**src/rtl/ssd_scan_sched.sv**
```systemverilog
`default_nettype none
// +-----------------------------------------------------------------------+
// | Module  : ssd_scan_sched                                              |
// | Purpose : 4-digit seven-segment refresh scheduler with per-frame      |
// |           snapshot, 16-step PWM brightness, leading-zero blanking.    |
// | Revision: 1.0  initial release                                        |
// +-----------------------------------------------------------------------+
module ssd_scan_sched #(
  parameter int SUB_DIV = 3125,
  parameter int SUB_W   = 12
) (
  input  logic       clk,
  input  logic       rst,
  input  logic [3:0] in0,
  input  logic [3:0] in1,
  input  logic [3:0] in2,
  input  logic [3:0] in3,
  input  logic       blank_en,
  input  logic [3:0] brightness,
  output logic [3:0] ssd,
  output logic [3:0] ssd_ctl,
  output logic [1:0] scan_idx,
  output logic       frame_done
);

  localparam logic [SUB_W-1:0] c_SUB_LAST = SUB_W'(SUB_DIV - 1);

  logic [SUB_W-1:0] r_sub;
  logic [3:0]       r_phase;
  logic [1:0]       r_idx;
  logic [3:0]       r_s0, r_s1, r_s2, r_s3, r_s_bri;
  logic             r_s_blank;
  logic             r_load_pending;
  logic             r_frame_flag;

  logic             w_sub_wrap;
  logic             w_phase_wrap;
  logic             w_at_t;
  logic [3:0]       w_digit;
  logic             w_blank0, w_blank1, w_blank2;
  logic             w_blanked;
  logic             w_lit;
  logic [3:0]       w_ctl;

  assign w_sub_wrap   = (r_sub == c_SUB_LAST);
  assign w_phase_wrap = w_sub_wrap && (r_phase == 4'd15);
  assign w_at_t       = w_phase_wrap && (r_idx == 2'd3);

  // Counters stay frozen on the post-reset load edge so slot 0 starts whole.
  always_ff @(posedge clk or posedge rst) begin
    if (rst) begin
      r_sub          <= '0;
      r_phase        <= '0;
      r_idx          <= '0;
      r_s0           <= '0;
      r_s1           <= '0;
      r_s2           <= '0;
      r_s3           <= '0;
      r_s_bri        <= '0;
      r_s_blank      <= 1'b0;
      r_load_pending <= 1'b1;
      r_frame_flag   <= 1'b0;
    end else begin
      if (r_load_pending || w_at_t) begin
        r_s0      <= in0;
        r_s1      <= in1;
        r_s2      <= in2;
        r_s3      <= in3;
        r_s_bri   <= brightness;
        r_s_blank <= blank_en;
      end
      if (r_load_pending) begin
        r_load_pending <= 1'b0;
        r_frame_flag   <= 1'b0;
      end else begin
        r_sub        <= w_sub_wrap ? '0 : r_sub + SUB_W'(1);
        r_frame_flag <= w_at_t;
        if (w_sub_wrap)
          r_phase <= r_phase + 4'd1;
        if (w_phase_wrap)
          r_idx <= r_idx + 2'd1;
      end
    end
  end

  assign w_blank0 = r_s_blank && (r_s0 == 4'd0);
  assign w_blank1 = w_blank0 && (r_s1 == 4'd0);
  assign w_blank2 = w_blank1 && (r_s2 == 4'd0);

  always_comb begin
    w_digit   = r_s0;
    w_blanked = 1'b0;
    case (r_idx)
      2'd0: begin w_digit = r_s0; w_blanked = w_blank0; end
      2'd1: begin w_digit = r_s1; w_blanked = w_blank1; end
      2'd2: begin w_digit = r_s2; w_blanked = w_blank2; end
      default: begin w_digit = r_s3; w_blanked = 1'b0; end
    endcase
  end

  assign w_lit = (r_phase <= r_s_bri) && !w_blanked;

  always_comb begin
    w_ctl = 4'b1111;
    if (w_lit) begin
      case (r_idx)
        2'd0:    w_ctl = 4'b0111;
        2'd1:    w_ctl = 4'b1011;
        2'd2:    w_ctl = 4'b1101;
        default: w_ctl = 4'b1110;
      endcase
    end
  end

  // Outputs hold reset values until the first snapshot has been taken.
  always_ff @(posedge clk or posedge rst) begin
    if (rst) begin
      ssd        <= 4'd0;
      ssd_ctl    <= 4'b1111;
      scan_idx   <= 2'd0;
      frame_done <= 1'b0;
    end else if (r_load_pending) begin
      ssd        <= 4'd0;
      ssd_ctl    <= 4'b1111;
      scan_idx   <= 2'd0;
      frame_done <= 1'b0;
    end else begin
      ssd        <= w_digit;
      ssd_ctl    <= w_ctl;
      scan_idx   <= r_idx;
      frame_done <= r_frame_flag;
    end
  end

endmodule
`default_nettype wire

```
**config.mk**
```make
export PLATFORM = asap7
export DESIGN_NAME = ssd_scan_sched
export DESIGN_NICKNAME = d
export VERILOG_FILES = /design/src/rtl/ssd_scan_sched.sv
export SDC_FILE = /design/constraint.sdc
export NUM_CORES = 1
export LEC_CHECK = 0
export ABC_AREA = 1
export BUFFER_PORTS_ARGS = -buffer_cell BUFx2_ASAP7_75t_R
export CAP_MARGIN = 20
export CORE_UTILIZATION = 41
export CORNER = TC
export DETAILED_ROUTE_END_ITERATION = 12
export GPL_ROUTABILITY_DRIVEN = 0
export SKIP_LAST_GASP = 1
export SLEW_MARGIN = 30
export SYNTH_ARGS = -nofsm -noshare
export SYNTH_HDL_FRONTEND = slang
export SYNTH_SLANG_ARGS = --single-unit
```
**constraint.sdc**
```tcl
# times in ps, capacitances in fF
create_clock -name clk -period 580 [get_ports clk]
set_clock_uncertainty 5 [all_clocks]
set_input_delay 87 -clock clk [delete_from_list [all_inputs] [get_ports clk]]
set_output_delay 87 -clock clk [all_outputs]
set_load 2 [all_outputs]
```
==> results_dict.tcl, run 1 <==
set metrics [dict create \
    crit_required_ps 620 \
    finalCritPeriodShare_pct 58.1 \
    place_hpwl_um 531 \
    wl_per_cell_um 1.42 \
    stdcell_count 483 \
    cts_made_buffers 5 \
    start_util_pct 42.0 \
    num_io_pins 34 \
    p_per_area_nw_per_um2 4240 \
    firstDrtPassIters 3 \
    startpoint "r_phase[1]" \
    yosysUniqueCellTypes 28 \
    cts_setup_buffers 0 \
    finalHoldViolCount 0 \
    max_freq_mhz 2970 \
    cts_buffer_depth 2 \
    yosysTopAreaCell "DFFASRHQNx1" \
    syn-mean-instance-area_sq_um 0.140 \
    dp.cells 476 \
    max_slew_margin_pct 48.3 \
    yosysWarnings 1 \
    row_count 38 \
    cts_num_sinks 52 \
    worst-r2r-cell-count 9 \
    grt_overflow 0 \
    die_area_sq_um 155 \
    arrival_ps 376 \
    status "complete, no violations" \
    rr_startpoint "r_phase[1]" \
    path_max_fanout 9 \
    synth_area_leaders "DFFASRHQNx1 (44%), NAND2x1 (14%), NAND2x2 (6.8%)" \
    holdBufCountCts 0 \
    worstSetupPathType "reg -> reg" \
    max_cap_violations 0 \
    min_period_ps 337 \
    core-area_sq_um 106 \
    syn_to_final_growth_pct 15.6 \
    netlist_instances 319 \
    ir_drop_uv 2010 \
    tns_ps 0 \
    endpoint "r_s1[0]" \
    vias 2612 \
    setup_viol 0 \
    fin_util_pct 48.6 \
    drtAntennaViolNets 0 \
    path_clk_slew_ps 48 \
    cts-root-buf "BUFx2" \
    grt_max_degree 31 \
    ctsHtreeMaxLevel 2 \
    end_kind "flop" \
    fin_nets 430 \
    netlist.area_leader.share_pct 44.1 \
    first_iter_violations 53 \
    r2r-end "r_s1[0]" \
    p_leak_nw 32.1 \
    worstMarginPinSlew_ps 165 \
    layout_common_cells "NAND2x1 (71), DFFASRHQNx1 (52), TIEHIx1 (52)" \
    viasPerCell 5.41 \
    drv_slew 0 \
    io_buffers 33 \
    worstSetupStartpointType "flop" \
    cts_tree "done" \
    grt_pass1_vias 2523 \
    antenna_cells 0 \
    grt_usage_pct 5.96 \
    grt_first_pass_wirelength_um 1170 \
    cts-resized-gates 0 \
    drive_gt1_share_pct 24.3 \
    final_common_cell "NAND2x1" \
    drt_wl_total_um 685 \
    syn_area_sq_um 44.7 \
    rsz0062_at_grt "no" \
    die_w_um 12.4 \
    yosys_register_bits 52 \
    min_path_type "in -> reg" \
    route.detailed.drc 0 \
    worstSkewPairLatency_ps 61 \
    die_h_um 12.4 \
    rrSetupSlack_ps 243 \
    ys_seq_area_share_pct 44.1 \
]
[sequential cells by signal, indices dropped and copies added (netlist names)]
register        count
r_s_bri             4
r_s3                4
r_s1                4
scan_idx            2
r_phase             4
r_s0                4
ssd                 4
frame_done          1
r_idx               2
r_s2                4
r_frame_flag        1
r_s_blank           1
r_load_pending      1
r_sub              12
ssd_ctl             4
[worst min path at each step]
stage                 start    endpoint  slack, ps  cells past startpoint
6_report             in1[1]     r_s1[1]         34                      3
5_1_grt              in3[2]     r_s3[2]         29                      3
4_1_cts              in1[1]     r_s1[1]         32                      3
3_5_place_dp   r_frame_flag  frame_done         49                      1
3_3_place_gp   r_frame_flag  frame_done         48                      1
2_1_floorplan  r_frame_flag  frame_done         48                      1
[synth_stat cells]
cell / n
AND2x2: 6
AND2x4: 1
AND3x1: 9
AO21x1: 9
AO22x1: 4
AOI21x1: 8
BUFx2: 1
BUFx3: 1
BUFx4f: 1
BUFx6f: 6
DFFASRHQNx1: 52
INVx1: 51
INVx2: 2
MAJx2: 2
NAND2x1: 71
NAND2x2: 21
NAND3x1: 4
NOR2x1: 33
NOR2x2: 3
NOR3x1: 2
OA21x2: 4
OAI21x1: 9
OR3x1: 3
OR4x1: 1
TIEHIx1: 1
TIELOx1: 1
XNOR2x2: 5
XOR2x2: 8
[through the flow]
step	power, mW	instance area, sq um	hold slack (ps)	setup slack [ps]
after CTS	0.222	51.7	31.7	240
after floorplan	0.168	47.0	47.7	281
after global routing	0.229	51.7	29.3	226
final	0.219	51.7	34.0	243
after global placement	0.177	50.6	48.4	213
after detailed placement	0.178	51.2	48.8	246
[critical path, stage by stage (launching register included)]
cell	delay (ps)
DFFASRHQNx1	93
NOR2x2	25
NAND2x2	18
NOR2x2	20
NAND2x1	14
OAI21x1	51
BUFx6f	37
BUFx6f	23
NAND2x1	16
NAND2x2	14
[where the power goes]
group	internal (mW)	switching (mW)
logic	0.0298	0.0375
clock network	0.0104	0.0338
registers	0.0931	0.0145
total	0.133	0.0858
[layer usage]
layer	routed length, um	track usage, %	part of all wire (%)	vias to the layer above
M7	0	0	0	-
M6	0	0	0	0
M3	330	11.6	48	87
M2	286	13.6	42	1432
M5	21	2.01	3.1	0
M4	45	2.13	6.6	19
M1	-	-	-	1074
[cell families (layout without fill, tap and decap cells)]
family | count (synthesis) | after routing | share of synthesized area [%]
flops | 52 | 52 | 44.1
buf+inv | 62 | 99 | 7.82
compound gates | 34 | 34 | 8.28
simple gates | 154 | 154 | 34.4
fa+ha+maj | 2 | 2 | 0.587
other cells | 2 | 53 | 0.196
xor+xnor | 13 | 13 | 4.66
[area by class of cell]
class / count / area (sq um)
fillers: 618 / 54.7
multi-input cells: 203 / 21.4
flip-flops and latches: 52 / 19.7
repair buffers: 39 / 3.16
inverters: 53 / 2.36
tie cells: 53 / 2.32
well taps: 76 / 2.22
clock buffers: 5 / 0.365
clock inverters: 2 / 0.146
(Power assumes the default switching activity.)
==> run 2: changes to the inputs <==
==> constraint.sdc (replaced) <==
# times in ps, capacitances in fF
create_clock -name clk -period 317 [get_ports clk]
set_clock_uncertainty 5 [all_clocks]
set_input_delay 47.55 -clock clk [delete_from_list [all_inputs] [get_ports clk]]
set_output_delay 47.55 -clock clk [all_outputs]
set_load 2 [all_outputs]
==> run 2 against run 1 <==
Net effect:
- die area is the same
- combinational power up 90%
- global-route usage up 0.10 points
- clock-buffer cell count grew 1
- highest routed layer unchanged
==> results_dict.tcl, run 2 (synthesized netlist as in run 1, its figures left out) <==
set metrics [dict create \
    status "complete, no violations" \
    final_common_cell "NAND2x1" \
    total_power_mw 0.419 \
    ir_drop_uv 3730 \
    rrSetupSlack_ps 25 \
    grt_overflow 0 \
    die_h_um 12.4 \
    firstDrtPassIters 4 \
    end_kind "flop" \
    fin_util_pct 50.4 \
    drtAntennaViolNets 0 \
    path_cells "NOR2x2, NAND2x2, NOR2x2, AND2x4, AOI21x1, BUFx6f, NAND2x1, NAND2x2" \
    die_area_sq_um 155 \
    finalCritPeriodShare_pct 92.2 \
    drive_gt1_share_pct 28.5 \
    route.detailed.drc 0 \
    rsz0062_at_grt "no" \
    r2r-end "r_s3[3]" \
    syn_to_final_growth_pct 19.8 \
    row_count 38 \
    startpoint "r_phase[0]" \
    setup_viol 0 \
    worstSkewPairLatency_ps 61 \
    cts_made_buffers 5 \
    drt_wl_total_um 690 \
    cts_tree "done" \
    p_leak_nw 34.3 \
    cts_setup_buffers 0 \
    crit_slowest_cell "DFFASRHQNx1" \
    dp.cells 478 \
    worstSetupStartpointType "flop" \
    die_w_um 12.4 \
    drv_slew 0 \
    cts-root-buf "BUFx2" \
    place_ws_ps 31.3 \
    finalHoldViolCount 0 \
    cts_num_sinks 52 \
    max_freq_mhz 3420 \
    core-area_sq_um 106 \
    max_slew_margin_pct 55.5 \
    slowest_delay_ps 85 \
    viasPerCell 5.30 \
    place_hpwl_um 523 \
    grt_first_pass_wirelength_um 1200 \
    first_iter_violations 27 \
    layout_setup_ws_ps 24.9 \
    fin_nets 453 \
    arrival_ps 329 \
    wl_per_cell_um 1.36 \
    min_path_type "in -> async" \
    ctsHtreeMaxLevel 2 \
    grt_pass1_vias 2638 \
    stdcell_count 507 \
    worstMarginPinSlew_ps 142 \
    max_cap_violations 0 \
    worstSetupPathType "reg -> reg" \
    start_util_pct 42.0 \
    rr_startpoint "r_phase[0]" \
    layout_common_cells "NAND2x1 (71), BUFx2 (59), DFFASRHQNx1 (52), TIEHIx1 (52), INVx1 (50)" \
    tns_ps 0 \
    grt_max_degree 31 \
    cts_buffer_depth 2 \
    antenna_cells 0 \
    p_per_area_nw_per_um2 7820 \
    worst-r2r-cell-count 8 \
    grt_usage_pct 6.07 \
    largest_register_ffs 12 \
    largest_register "r_sub" \
    path_max_fanout 21 \
    io_buffers 33 \
    crit_required_ps 354 \
    path_clk_slew_ps 51 \
    num_io_pins 34 \
    vias 2688 \
    min_period_ps 292 \
]
run 2: cell count changes in the layout (fill, tap and decap cells not counted), sizes merged:
cell  previous run  this run
BUF             44        68
run 2: worst max path at each step:
| stage | endpoint | slack [ps] | depth (start not counted) |
|---|---|---|---|
| after global routing | r_s1[2] | 15 | 8 |
| after floorplan | r_s0[0] | 49 | 8 |
| after detailed placement | r_s2[2] | 31 | 8 |
| after global placement | r_s_blank | 37 | 8 |
| after CTS | r_s2[2] | 25 | 8 |
| final | r_s3[3] | 25 | 8 |
run 2: area by class of cell:
class | count | area (sq um)
fill | 611 | 52.8
multi-input combinational | 203 | 21.4
sequential | 52 | 19.7
timing repair buffer | 62 | 4.81
inverter | 53 | 2.36
tie | 53 | 2.32
tap | 76 | 2.22
clock buffer | 6 | 0.569
clock inverter | 2 | 0.160
run 2: repair_timing:
action / 4_1_cts / 5_1_grt
setup endpoints to repair: 0 / 0
hold buffers: 21 / 0
endpoints found under the hold margin: 21 / 0
resized for setup: 0 / 0
run 2: routing by layer:
layer  global-route usage, %  vias to the layer above  wire, um
M5                      1.82                        0        19
M6                         0                        0         0
M4                      1.95                       19        43
M3                      11.7                       83       325
M7                         0                        -         0
M1                         -                     1121         -
M2                      14.4                     1465       301
run 2: worst max-delay path: cells and delay by family, from the launching register on:
family / cells / cell delay (ps)
AND/OR/NAND/NOR: 6 / 129
flip-flops: 1 / 85
buffers and inverters: 1 / 37
AO/OA/AOI/OAI: 1 / 13
run 2: where the power goes:
group          leakage, nW  internal, mW  switching, mW
Clock                0.827        0.0323         0.0639
Sequential            8.58         0.170         0.0250
Combinational         24.9        0.0573         0.0703
run 2: through the flow:
step / instance area, sq um / hold slack [ps]
finish: 53.6 / 5.97
global route: 53.6 / 5.52
CTS: 53.6 / 5.98
detailed placement: 51.3 / 48.5
global placement: 51.3 / 48.5
floorplan: 47.0 / 47.7
==> run 3: changes to the inputs <==
--- a/config.mk
+++ b/config.mk
@@ -8,8 +8,10 @@
 export ABC_AREA = 1
 export BUFFER_PORTS_ARGS = -buffer_cell BUFx2_ASAP7_75t_R
 export CAP_MARGIN = 20
+export CORE_MARGIN = 0.5
 export CORE_UTILIZATION = 41
 export CORNER = TC
+export CTS_BUF_LIST = BUFx4_ASAP7_75t_R BUFx8_ASAP7_75t_R
 export DETAILED_ROUTE_END_ITERATION = 12
 export GPL_ROUTABILITY_DRIVEN = 0
 export SKIP_LAST_GASP = 1
==> constraint.sdc (replaced) <==
# times in ps, capacitances in fF
create_clock -name clk -period 275 [get_ports clk]
set_clock_uncertainty 5 [all_clocks]
set_input_delay 41.25 -clock clk [delete_from_list [all_inputs] [get_ports clk]]
set_output_delay 41.25 -clock clk [all_outputs]
set_load 2 [all_outputs]
==> run 3 against run 2 <==
Net effect:
- sequential power up 10%
- setup slack worse by 21 ps
- critical path depth up 1
- wire length up 4.6%
- combinational power up 54%
- critical path type unchanged
- clock power up 20%
- total power up 26%
- final area up 5.9%
==> results_dict.tcl, run 3 (synthesized netlist as in run 1, its figures left out) <==
set metrics [dict create \
    grt_pass1_vias 2706 \
    crit_required_ps 313 \
    firstDrtPassIters 3 \
    num_io_pins 34 \
    drv_slew 0 \
    setup_viol 0 \
    wl_m4_um 45 \
    core-area_sq_um 106 \
    end_kind "flop" \
    path_clk_slew_ps 31 \
    worstMarginPinSlew_ps 139 \
    stdcell_count 538 \
    syn_to_final_growth_pct 26.8 \
    start_util_pct 42.0 \
    finalCritPeriodShare_pct 98.6 \
    die_w_um 11.4 \
    ctsHtreeMaxLevel 2 \
    antenna_cells 0 \
    status "complete, no violations" \
    drive_gt1_share_pct 33.8 \
    cts-root-buf "BUFx4" \
    dp.cells 493 \
    cts_buffer_depth 2 \
    min_path_type "in -> async" \
    path_cells "INVx2, NAND2x1, NOR2x1, NAND2x1, NOR2x1, AOI21x1, BUFx3, NAND2x1, NAND2x2" \
    wl_m3_um 360 \
    drt_wl_total_um 722 \
    cpLargestDelayFamily "simple AND/OR/NAND/NOR gates" \
    max_cap_violations 0 \
    worstSetupPathType "reg -> reg" \
    grt_max_degree 30 \
    grt_usage_pct 6.97 \
    grt_first_pass_wirelength_um 1200 \
    max_freq_mhz 3690 \
    crit_slowest_cell "DFFASRHQNx1" \
    row_count 38 \
    cts_num_sinks 52 \
    die_h_um 11.4 \
    grt_overflow 0 \
    slowest_delay_ps 69 \
    die_area_sq_um 131 \
    critPathBufInv 2 \
    viasPerCell 5.33 \
    min_period_ps 271 \
    p_per_area_nw_per_um2 9310 \
    fin_nets 484 \
    fin_area_sq_um 56.7 \
    tns_ps 0 \
    cts_tree "done" \
    io_buffers 33 \
    crit_path_frequent_cell "NAND2x1" \
    total_power_mw 0.528 \
    arrival_ps 309 \
    drtAntennaViolNets 0 \
    finalHoldViolCount 0 \
    ir_drop_uv 5030 \
    place_hpwl_um 526 \
    vias 2867 \
    route.detailed.drc 0 \
    wl_m2_um 300 \
    rsz0062_at_grt "yes" \
    cp.depth 9 \
    max_slew_margin_pct 56.6 \
    fin_util_pct 53.3 \
    worstSkewPairLatency_ps 59 \
    worst-r2r-cell-count 9 \
    first_iter_violations 26 \
    final_common_cell "NAND2x1" \
    layout_common_cells "NAND2x1 (71), BUFx2 (54), DFFASRHQNx1 (52), TIEHIx1 (52), INVx1 (48)" \
    p_leak_nw 39.6 \
    largest_register_ffs 12 \
    dpl_cell_area_sq_um 52.6 \
    worstSetupStartpointType "flop" \
    largest_register "r_sub" \
    wl_per_cell_um 1.34 \
    path_max_fanout 5 \
    cts_made_buffers 5 \
]
-- run 3: cell types whose count changed in the layout (fill, tap and decap cells not counted) --
cell          change
CKINVDCx5p33      +1
BUFx3            +29
BUFx4f            +1
BUFx2             -5
INVx3             +1
INVx1             -2
INVx2             +2
INVx4             -1
BUFx4             +5
-- run 3: through the flow --
stage	hold WS [ps]	worst slack (ps)
6_report	1.20	3.89
5_1_grt	1.65	-4.82
4_1_cts	2.79	2.26
3_5_place_dp	49.3	4.44
3_3_place_gp	49.3	9.62
2_1_floorplan	44.1	6.61
-- run 3: layout make-up --
| class | instances | area, sq um |
|---|---|---|
| Sequential cell | 52 | 19.7 |
| Tap cell | 76 | 2.22 |
| Inverter | 53 | 2.39 |
| Multi-Input combinational cell | 203 | 21.4 |
| Tie cell | 53 | 2.32 |
| Clock buffer | 5 | 0.510 |
| Fill cell | 587 | 49.7 |
| Timing Repair Buffer | 93 | 7.67 |
| Clock inverter | 3 | 0.467 |
-- run 3: report_power, final --
group / internal [mW] / switching (mW)
Clock: 0.0391 / 0.0773
Combinational: 0.0961 / 0.100
Sequential: 0.197 / 0.0180
Total: 0.332 / 0.196
-- run 3: per-layer routing --
metal / up-vias / part of all wire [%] / global-route usage [%]
M7: - / 0 / 0
M6: 0 / 0 / 0
M5: 0 / 2.2 / 1.90
M4: 19 / 6.2 / 1.96
M3: 97 / 50 / 13.5
M2: 1568 / 42 / 16.9
M1: 1183 / - / -
-- run 3: timing repair --
item	4_1_cts	5_1_grt
setup buffers	0	13
hold buffers	21	0
setup endpoints to repair	0	23
gates resized for setup	0	7
hold endpoints to repair	21	0
-- run 3: final timing paths --
check                      slack [ps]         start          to
setup / recovery                    4     r_sub[11]     r_s0[3]
hold / removal                      1           rst      ssd[0]
setup reg to reg                    4     r_sub[11]     r_s0[3]
hold reg to reg                    47  r_frame_flag  frame_done
max in group asynchronous         177           rst  r_s_bri[0]
min in group clk                   12        in0[0]     r_s0[0]
